`src/rtl/disp_mode_ctrl.sv`:
```
// View/edit sequencer for the six-digit clock display: browses views, runs the
// field-edit sequence, blinks the edited field and forces the time view on alarm.
module disp_mode_ctrl #(
  parameter int unsigned TIMEOUT_S  = 10,
  parameter int unsigned NUM_FIELDS = 3
) (
  input  logic       clk,
  input  logic       rst,
  input  logic       tick_1hz,
  input  logic       tick_2hz,
  input  logic       btn_mode,
  input  logic       btn_set,
  input  logic       alarm_ring,
  output logic [1:0] select,
  output logic       edit_en,
  output logic [1:0] edit_field,
  output logic       inc_pulse,
  output logic       sw_toggle,
  output logic [5:0] blink_mask
);

  localparam int unsigned CNT_W = 6;
  localparam int unsigned FLD_W = 2;

  localparam logic [1:0] ST_VIEW  = 2'd0;
  localparam logic [1:0] ST_EDIT  = 2'd1;
  localparam logic [1:0] ST_ALARM = 2'd2;

  localparam logic [CNT_W-1:0] CNT_LAST  = CNT_W'(TIMEOUT_S - 1);
  localparam logic [CNT_W-1:0] CNT_MAX   = {CNT_W{1'b1}};
  localparam logic [FLD_W-1:0] FLD_LAST  = FLD_W'(NUM_FIELDS - 1);
  localparam logic [1:0]       SEL_STOPW = 2'd2;

  logic [1:0]       state, state_n;
  logic [1:0]       select_n;
  logic             edit_en_n;
  logic [FLD_W-1:0] field_n;
  logic             inc_n, sw_n;
  logic [5:0]       mask_n;
  logic [CNT_W-1:0] cnt, cnt_n;
  logic             phase, phase_n;

  // State and registered outputs
  always_ff @(posedge clk or posedge rst) begin
    if (rst) begin
      state      <= ST_VIEW;
      select     <= 2'd0;
      edit_en    <= 1'b0;
      edit_field <= '0;
      inc_pulse  <= 1'b0;
      sw_toggle  <= 1'b0;
      blink_mask <= '0;
      cnt        <= '0;
      phase      <= 1'b0;
    end else begin
      state      <= state_n;
      select     <= select_n;
      edit_en    <= edit_en_n;
      edit_field <= field_n;
      inc_pulse  <= inc_n;
      sw_toggle  <= sw_n;
      blink_mask <= mask_n;
      cnt        <= cnt_n;
      phase      <= phase_n;
    end
  end

  // Next state; priority alarm > set > mode > timeout
  always_comb begin
    state_n   = state;
    select_n  = select;
    edit_en_n = edit_en;
    field_n   = edit_field;
    inc_n     = 1'b0;
    sw_n      = 1'b0;
    cnt_n     = cnt;
    phase_n   = phase;

    if (alarm_ring) begin
      state_n   = ST_ALARM;
      select_n  = 2'd0;
      edit_en_n = 1'b0;
      field_n   = '0;
      cnt_n     = '0;
      phase_n   = 1'b0;
    end else begin
      case (state)
        ST_VIEW: begin
          if (btn_set) begin
            cnt_n = '0;
            if (select == SEL_STOPW) begin
              sw_n = 1'b1;
            end else begin
              state_n   = ST_EDIT;
              edit_en_n = 1'b1;
              field_n   = '0;
              phase_n   = 1'b0;
            end
          end else if (btn_mode) begin
            select_n = select + 2'd1;
            cnt_n    = '0;
          end else if (tick_1hz && select[0]) begin
            // Only the alarm and date views fall back to time
            if (cnt == CNT_LAST) begin
              select_n = 2'd0;
              cnt_n    = '0;
            end else if (cnt != CNT_MAX) begin
              cnt_n = cnt + CNT_W'(1);
            end
          end
        end

        ST_EDIT: begin
          if (tick_2hz) phase_n = ~phase;
          if (btn_set) begin
            cnt_n = '0;
            if (edit_field == FLD_LAST) begin
              state_n   = ST_VIEW;
              edit_en_n = 1'b0;
              field_n   = '0;
              phase_n   = 1'b0;
            end else begin
              field_n = edit_field + FLD_W'(1);
            end
          end else if (btn_mode) begin
            inc_n = 1'b1;
            cnt_n = '0;
          end else if (tick_1hz) begin
            if (cnt == CNT_LAST) begin
              state_n   = ST_VIEW;
              select_n  = 2'd0;
              edit_en_n = 1'b0;
              field_n   = '0;
              cnt_n     = '0;
              phase_n   = 1'b0;
            end else if (cnt != CNT_MAX) begin
              cnt_n = cnt + CNT_W'(1);
            end
          end
        end

        default: begin
          state_n   = ST_VIEW;
          select_n  = 2'd0;
          edit_en_n = 1'b0;
          field_n   = '0;
          cnt_n     = '0;
          phase_n   = 1'b0;
        end
      endcase
    end

    mask_n = '0;
    if (state_n == ST_EDIT) begin
      mask_n = 6'({2{phase_n}}) << {field_n, 1'b0};
    end
  end

endmodule

```
`config.mk`:
```
export PLATFORM = ihp-sg13g2
export DESIGN_NAME = disp_mode_ctrl
export DESIGN_NICKNAME = d
export VERILOG_FILES = /design/src/rtl/disp_mode_ctrl.sv
export SDC_FILE = /design/constraint.sdc
export NUM_CORES = 1
export LEC_CHECK = 0
export BUFFER_PORTS_ARGS = -buffer_cell sg13g2_buf_2
export CORE_AREA = 20 20 83 86
export CTS_BUF_LIST = sg13g2_buf_4 sg13g2_buf_8 sg13g2_buf_16
export DETAILED_ROUTE_END_ITERATION = 10
export DIE_AREA = 0 0 103 106
export GPL_TIMING_DRIVEN = 0
export PLACE_DENSITY = 0.72
export SLEW_MARGIN = 20
export SYNTH_ARGS = -nofsm -noshare
export SYNTH_HDL_FRONTEND = slang
export SYNTH_SLANG_ARGS = --single-unit
```
`constraint.sdc`:
```
create_clock -name clk -period 2.28 [get_ports clk]
set_input_delay 0.228 -clock clk [delete_from_list [all_inputs] [get_ports clk]]
set_output_delay 0.228 -clock clk [all_outputs]
set_load 0.05 [all_outputs]
```
==> out/qor.yml, run 1 <==
outcome: "finished clean"
dieHeight_um: 106
io_pins: 20
vdd_drop_max_mv: 2.50
cp-end-kind: "flop"
fin_crit_sh_pct: 55.2
max_slew.worst_pin.slew_ns: 0.250
clkSlewWorstSetupHoldPaths_ns: 0.04
grt_antenna_before_repair: 0
fin_area_mm2: 0.00220
synth_top_area_cell: "dfrbpq_1"
cts_resized: 0
power_density_mw_per_mm2: 297
viasPerCell: 6.17
seq_area_frac_synth_pct: 48.6
cp_data_arrival_time_ns: 1.33
crit_fanout: 8
avgRoutedWirePerCell_um: 23.0
synthTopCellsByCount: "dfrbpq_1, nor2_1, a21oi_1"
synth-seq-cells: 19
min_period_ns: 1.26
cts_tree: "done"
p_leak_nw: 107
cts_root_buf: "buf_4"
crit_path_cell_trace: "buf_4, buf_1, or3_1, a21oi_1, o21ai_1, nor4_1, and2_1"
syn_to_final_growth_pct: 15.0
finalWirelength_mm: 3.59
cp-start-kind: "flop"
drv_fanout: 0
cts_setup_buffers: 0
post-dp-hpwl_mm: 2.81
drcViolationCount: 0
switching_share_pct: 15.7
grt_usage_pct: 5.14
hold_viol: 0
core_area_mm2: 0.00377
synthTopCellsByArea: "dfrbpq_1, nor2_1, a21oi_1"
synth_cell_types: 25
cts_inserted_buffers: 5
grt_pass1_wl_mm: 6.03
nWellTaps: 0
synth_top_area_share_pct: 48.6
netlist_area_mm2: 0.00192
required_ns: 2.35
grt_pass1_vias: 1012
drt_iter0_markers: 82
clk_path_buf_depth: 2
ant_nets: 0
crit_start: "state[0]"
io_buffers: 19
rsz0062_at_grt: "false"
synth_most_common_cell: "dfrbpq_1"
slowest_delay_ns: 0.21
die_w_um: 103
place_congestion: 0.477
start_util_pct: 50.8
r2r_end: "blink_mask[4]"
hold_ws_ns: 0.150
relSlewSlack_pct: 90.0
finalMaxSlewViolations: 0
setup_viol: 0
vias: 962
p_comb_share_pct: 6.2
ys.flop_type: "dfrbpq_1"
hp-class: "in -> reg"
hold_path_end: "state[1]"
reg2reg_depth: 7
ctsHoldBuffers: 0
drv_cap: 0
antenna_cells: 0
whs_path_depth: 1
crit_slowest_cell: "or3_1"
power_switching_mw: 0.102
rr_startpoint: "state[0]"
worstSetupPathType: "reg -> reg"
seq_power_share_pct: 69.9
clk_latency_ns: 0.19
clock_skew_ns: 0.00529
fin_util_pct: 58.4
hp-start: "alarm_ring"
nets: 164
htree_levels: 2
pwr-share-clk_pct: 23.9
postSynthCellCount: 126
synth_fp_nets: 133
drive_gt1_share_pct: 17.9
die_area_mm2: 0.0109
dpl_cell_area_mm2: 0.00212
fin_setup_tns_ns: 0
regToRegSetupSlack_ns: 1.02
ys_warn_count: 1
syn_avg_cell_area_um2: 15.2
clkSinkCount: 19
num_rows: 16
p_int_mw: 0.551
fmax_mhz: 795
grt_start_max_net_pins: 9
drt-pass1-iter-count: 4
overflow: 0
==> critical path: cells and delay by family, from the launching register on <==
family | cells | cell delay [ns]
compound gates | 2 | 0.25
buf+inv | 2 | 0.21
flops | 1 | 0.18
simple gates | 3 | 0.51
==> registers in the layout (all words and copies together) (netlist names) <==
name / flops
cnt: 6
blink_mask: 3
edit_field: 2
select: 2
state: 2
edit_en: 1
inc_pulse: 1
phase: 1
sw_toggle: 1
==> worst max-delay path by stage <==
stage / end / slack (ns)
4_1_cts: blink_mask[4] / 1.02
3_3_place_gp: blink_mask[4] / 1.09
2_1_floorplan: blink_mask[4] / 1.17
5_1_grt: blink_mask[4] / 0.93
3_5_place_dp: blink_mask[4] / 1.04
6_report: blink_mask[4] / 1.02
==> metal layers <==
| metal | global-route usage (%) | vias to the layer above | wire, um |
|---|---|---|---|
| Metal1 | - | 509 | - |
| Metal2 | 13.7 | 431 | 1910 |
| Metal3 | 7.77 | 20 | 1580 |
| Metal4 | 0 | 2 | 102 |
| Metal5 | 0 | - | 5 |
==> power groups by stage <==
stage / Combinational [mW] / Clock (mW) / Sequential (mW)
floorplan: 0.0228 / 0 / 0.465
finish: 0.0407 / 0.156 / 0.457
global placement: 0.0378 / 0 / 0.462
detailed placement: 0.0406 / 0 / 0.462
global route: 0.0450 / 0.173 / 0.457
CTS: 0.0408 / 0.161 / 0.457
==> placed cells by master, fill, tap and decap left out, types with 2 or more instances in the layout <==
master	n
nand2b_1	5
buf_4	7
a21oi_1	12
buf_1	11
nand3_1	3
nand3b_1	2
nor3_1	9
nor2_1	16
inv_1	8
nor2b_1	4
a221oi_1	4
or2_1	4
a22oi_1	2
o21ai_1	7
nand2_1	9
xnor2_1	2
and2_1	4
dfrbpq_1	19
or3_1	3
buf_2	19
==> area by class of cell <==
| type | instances | area, um^2 |
|---|---|---|
| fill | 211 | 1570 |
| sequential | 19 | 931 |
| multi-input combinational | 92 | 875 |
| timing repair buffer | 24 | 209 |
| clock buffer | 5 | 72.6 |
| buffer | 8 | 72.6 |
| inverter | 7 | 38.1 |
| clock inverter | 1 | 5.44 |
==> stage by stage <==
stage,worst slack (ns),std cells,power (mW)
after global routing,0.931,156,0.675
after CTS,1.02,156,0.658
after global placement,1.09,145,0.499
after detailed placement,1.04,150,0.503
after floorplan,1.17,126,0.488
final,1.02,156,0.653
==> cell families after synthesis <==
group                  after synthesis  synth area share [%]
AND/OR/NAND/NOR                     64                  30.0
buffers and inverters               15                  5.78
AO/OA/AOI/OAI                       25                  13.2
XOR/XNOR                             2                  1.52
multiplexers                         1                 0.947
flip-flops                          19                  48.6
Note: power is estimated with default switching activity, not from simulation.
==> inputs of run 2 (changes only) <==
--- a/config.mk
+++ b/config.mk
@@ -11,7 +11,7 @@
 export DETAILED_ROUTE_END_ITERATION = 10
 export DIE_AREA = 0 0 103 106
 export GPL_TIMING_DRIVEN = 0
-export PLACE_DENSITY = 0.72
+export PLACE_DENSITY = 0.75
 export SLEW_MARGIN = 20
 export SYNTH_ARGS = -nofsm -noshare
 export SYNTH_HDL_FRONTEND = slang
==> constraint.sdc (replaced) <==
create_clock -name clk -period 1.1 [get_ports clk]
set_input_delay 0.11 -clock clk [delete_from_list [all_inputs] [get_ports clk]]
set_output_delay 0.11 -clock clk [all_outputs]
set_load 0.05 [all_outputs]
==> out/qor.yml, run 2 (synthesis gave the netlist of run 1 again) <==
clk_path_buf_depth: 2
cp_num_buf_inv: 1
dpl_cell_area_mm2: 0.00213
fin_util_pct: 63.3
dp_slack_ns: -0.104
post-dp-hpwl_mm: 2.65
htree_levels: 2
hp-start: "alarm_ring"
layout_common_cells: "buf_1, buf_2, nor2_1, dfrbpq_1"
cts_root_buf: "buf_4"
nets: 176
clkSinkCount: 19
layout_setup_ws_ns: -0.0216
dieHeight_um: 106
cts_inserted_buffers: 5
grt_pass1_wl_mm: 5.87
crit_fanout: 5
die_area_mm2: 0.0109
crit_family: "simple AND/OR/NAND/NOR gates"
drv_cap: 0
setup_viol: 1
min_period_ns: 1.12
layout_commonest_cell: "buf_1"
vias: 1058
finalWirelength_mm: 3.75
fin_setup_tns_ns: -0.0216
relSlewSlack_pct: 90.3
top_regs: "cnt (6), blink_mask (3)"
cp-end-kind: "flop"
finalMaxSlewViolations: 0
fin_area_mm2: 0.00239
outcome: "complete, but fails checks"
r2r_end: "blink_mask[4]"
drt-pass1-iter-count: 4
start_util_pct: 50.8
required_ns: 1.17
rsz0062_at_grt: "true"
hold_viol: 0
crit_slowest_cell: "or4_1"
dp.cells: 150
regToRegSetupSlack_ns: -0.02
io_buffers: 19
drive_gt1_share_pct: 27.1
die_w_um: 103
hp-class: "in -> reg"
largest_reg_flops: 6
fin_crit_sh_pct: 102
overflow: 0
layout.cells.non_filler: 170
cp_data_arrival_time_ns: 1.19
slowest_delay_ns: 0.22
core_area_mm2: 0.00377
avgRoutedWirePerCell_um: 22.1
worstSetupPathType: "reg -> reg"
p_leak_nw: 100
cp-start-kind: "flop"
whs_path_depth: 1
nWellTaps: 0
hold_path_end: "state[1]"
vdd_drop_max_mv: 3.34
grt_usage_pct: 4.90
num_rows: 16
grt_pass1_vias: 999
crit_start: "cnt[4]"
max_slew.worst_pin.slew_ns: 0.244
grt_antenna_before_repair: 0
drv_fanout: 0
io_pins: 20
syn_to_final_growth_pct: 24.6
place_congestion: 0.478
clkSlewWorstSetupHoldPaths_ns: 0.04
drcViolationCount: 0
fmax_mhz: 892
antenna_cells: 0
ant_nets: 0
ctsHoldBuffers: 0
violations: "negative setup slack"
clock_skew_ns: 0.00928
power_density_mw_per_mm2: 578
rr_startpoint: "cnt[4]"
cts_tree: "done"
crit_path_cell_trace: "or2_1, or4_1, buf_8, a221oi_1, or2_2, and2_1"
regMostFlops: "cnt"
reg2reg_depth: 6
clk_latency_ns: 0.19
drt_iter0_markers: 81
grt_start_max_net_pins: 9
viasPerCell: 6.22
## run 2: metal layers
layer,wire length (um),global-route usage [%],vias up
Metal5,0,0,-
Metal4,250,0,0
Metal3,1660,7.60,44
Metal2,1840,12.8,481
Metal1,-,-,533
## run 2: area by class of cell
type	instances	area (um^2)
Fill cell	189	1390
Sequential cell	19	943
Multi-Input combinational cell	92	922
Timing Repair Buffer	36	314
Buffer	8	81.6
Clock buffer	5	72.6
Inverter	7	38.1
Clock inverter	3	16.3
## run 2: how the worst max path moves through the flow
stage	end	slack [ns]	cells past startpoint
floorplan	blink_mask[3]	0.002	5
global placement	blink_mask[4]	-0.03	6
detailed placement	blink_mask[4]	-0.10	7
CTS	blink_mask[4]	-0.01	6
global route	blink_mask[4]	-0.07	6
finish	blink_mask[4]	-0.02	6
## run 2: where the power goes
group	switching, mW	internal, mW	total [mW]
clock	0.162	0.175	0.338
combinational	0.0584	0.0379	0.0963
sequential	0.00458	0.943	0.947
total	0.225	1.16	1.38
## run 2: repair_timing
item,4_1_cts,5_1_grt
setup endpoints to repair,6,7
pin swaps,4,8
resized for setup,9,11
setup buffers,6,6
gates cloned,0,0
## run 2: through the flow
step           total power [mW]  hold WS (ns)
6_report                   1.38        0.0384
5_1_grt                    1.42        0.0271
4_1_cts                    1.38        0.0333
3_5_place_dp               1.04         0.231
3_3_place_gp               1.04         0.227
2_1_floorplan              1.01         0.142
## run 2: worst register-to-register path, stage by stage (launching register included)
cell and delay (ns):
dfrbpq_2 0.19, or2_1 0.12, or4_1 0.22, buf_8 0.10, a221oi_1 0.15, or2_2 0.15, and2_1 0.08
==> inputs of run 3 (changes only) <==
--- a/config.mk
+++ b/config.mk
@@ -5,13 +5,14 @@
 export SDC_FILE = /design/constraint.sdc
 export NUM_CORES = 1
 export LEC_CHECK = 0
+export ABC_AREA = 1
 export BUFFER_PORTS_ARGS = -buffer_cell sg13g2_buf_2
-export CORE_AREA = 20 20 83 86
+export CORE_MARGIN = 20
+export CORE_UTILIZATION = 50
 export CTS_BUF_LIST = sg13g2_buf_4 sg13g2_buf_8 sg13g2_buf_16
 export DETAILED_ROUTE_END_ITERATION = 10
-export DIE_AREA = 0 0 103 106
 export GPL_TIMING_DRIVEN = 0
-export PLACE_DENSITY = 0.75
+export PLACE_DENSITY = 0.76
 export SLEW_MARGIN = 20
 export SYNTH_ARGS = -nofsm -noshare
 export SYNTH_HDL_FRONTEND = slang
==> out/qor.yml, run 3 <==
outcome: "complete, but fails checks"
violations: "negative setup slack"
top_regs: "cnt (6), blink_mask (3)"
synthTopCellsByArea: "dfrbpq_1, nand2_1, inv_1"
layout_commonest_cell: "buf_1"
hold_viol: 0
drive_gt1_share_pct: 27.2
overflow: 0
dieHeight_um: 103
grt_start_max_net_pins: 9
viasPerCell: 5.56
wl_metal3_mm: 1.73
vias: 1123
io_pins: 20
synth-seq-cells: 19
die_area_mm2: 0.0106
syn_avg_cell_area_um2: 13.1
crit_fanout: 4
netlist_area_mm2: 0.00197
postSynthCellCount: 150
num_rows: 15
grt_pass1_wl_mm: 5.77
drv_cap: 0
clkSlewWorstSetupHoldPaths_ns: 0.04
regMostFlops: "cnt"
fin_area_mm2: 0.00252
synth_cell_types: 19
ant_nets: 0
fin_setup_tns_ns: -0.0366
p_leak_nw: 79.6
synth_fp_nets: 157
drt-pass1-iter-count: 4
metal4_length_um: 177
cts_root_buf: "buf_4"
min_period_ns: 1.12
synth_top_area_share_pct: 47.3
power_density_mw_per_mm2: 560
place_congestion: 0.502
vdd_drop_max_mv: 4.13
dpl_cell_area_mm2: 0.00217
antenna_cells: 0
syn_to_final_growth_pct: 28.2
cp_data_arrival_time_ns: 1.19
cp-end-kind: "flop"
worstSetupPathType: "reg -> reg"
finalWirelength_mm: 3.95
setup_viol: 3
die_w_um: 103
grt_antenna_before_repair: 0
largest_reg_flops: 6
clkSinkCount: 19
cts_inserted_buffers: 5
max_slew.worst_pin.slew_ns: 0.229
dp_slack_ns: -0.189
core_area_mm2: 0.00354
synth_top_area_cell: "dfrbpq_1"
fmax_mhz: 894
nWellTaps: 0
start_util_pct: 55.6
relSlewSlack_pct: 90.9
synth_most_common_cell: "nand2_1"
ctsHoldBuffers: 0
hp-class: "in -> reg"
cp-start-kind: "flop"
clk_latency_ns: 0.19
nets: 210
io_buffers: 19
cts_tree: "done"
avgRoutedWirePerCell_um: 19.5
synthTopCellsByCount: "nand2_1, inv_1, dfrbpq_1"
post-dp-hpwl_mm: 2.72
hold_ws_ns: 0.0665
grt_usage_pct: 4.97
ys.flop_type: "dfrbpq_1"
clk_path_buf_depth: 2
drv_fanout: 0
finalMaxSlewViolations: 0
required_ns: 1.17
clock_skew_ns: 0.00478
drt_iter0_markers: 97
rsz0062_at_grt: "true"
grt_pass1_vias: 1024
metal2_length_mm: 2.04
seq_area_frac_synth_pct: 47.3
layout_common_cells: "buf_1, nand2_1, inv_1, buf_2"
ys_warn_count: 1
fin_crit_sh_pct: 102
layout_setup_ws_ns: -0.0191
drcViolationCount: 0
htree_levels: 2
==> run 3: changes by cell type after synthesis, sizes merged, moves of 3 or more <==
| cell | change |
|---|---|
| nand2 | +26 |
| inv | +17 |
| nand3 | +5 |
| or2 | -5 |
| a221oi | -4 |
| and2 | -4 |
| buf | -4 |
| nor2 | +4 |
| nor3 | -3 |
| or3 | -3 |
==> run 3: path summary, 6_finish.rpt <==
check | from | endpoint | slack, ns | cells after the start
max | cnt[5] | blink_mask[1] | -0.02 | 11
min | alarm_ring | state[1] | 0.07 | 1
max reg2reg | cnt[5] | blink_mask[1] | -0.02 | 11
min reg2reg | edit_en | edit_en | 0.30 | 2
max in group asynchronous | rst | cnt[1] | 0.52 | 4
min in group asynchronous | rst | phase | 0.28 | 3
==> run 3: per-layer routing <==
metal	GRT usage (%)	vias to the layer above	part of all wire, %
Metal1	-	591	-
Metal2	12.0	496	52
Metal3	8.31	36	44
Metal4	0	0	4.5
Metal5	0	-	0
==> run 3: kinds of logic (layout without fill, tap and decap cells) <==
| group | Yosys count | in the layout | share of synthesized area (%) |
|---|---|---|---|
| flip-flops | 19 | 19 | 47.3 |
| XOR/XNOR | 1 | 1 | 0.738 |
| AO/OA/AOI/OAI | 20 | 20 | 9.32 |
| buffers and inverters | 28 | 80 | 8.58 |
| AND/OR/NAND/NOR | 82 | 82 | 34.0 |
==> run 3: through the flow <==
stage / util (%) / std cells / power, mW
4_1_cts: 65.3 / 185 / 1.40
2_1_floorplan: - / 150 / 1.05
6_report: 71.3 / 202 / 1.41
3_3_place_gp: 60.5 / 169 / 1.08
5_1_grt: 71.3 / 202 / 1.46
3_5_place_dp: 61.3 / 173 / 1.09
==> run 3: worst max-delay path, stage by stage (launching register included) <==
cell and delay [ns]:
dfrbpq_2 0.20, inv_1 0.06, nand2_2 0.06, nor2_2 0.07
nand3_1 0.16, nand2_2 0.08, nand2_1 0.05, nand2_1 0.04
nand2b_1 0.09, inv_2 0.06, nand3_1 0.08, nor2b_1 0.05
==> run 3: cell type report <==
cell class	instances	area, um^2
Multi-Input combinational cell	103	924
Clock buffer	5	72.6
Buffer	4	36.3
Timing Repair Buffer	46	408
Sequential cell	19	940
Fill cell	165	1020
Clock inverter	1	5.44
Inverter	24	136
==> run 3: repair_timing <==
action,CTS,global route
setup buffers,6,17
gates cloned,0,0
pin swaps,3,7
endpoints found under the setup margin,9,15
gates resized for setup,7,19
==> run 3: report_power, final <==
part	switching, mW	internal, mW
combinational	0.0828	0.0477
clock	0.145	0.169
sequential	0.0123	0.955
total	0.240	1.17
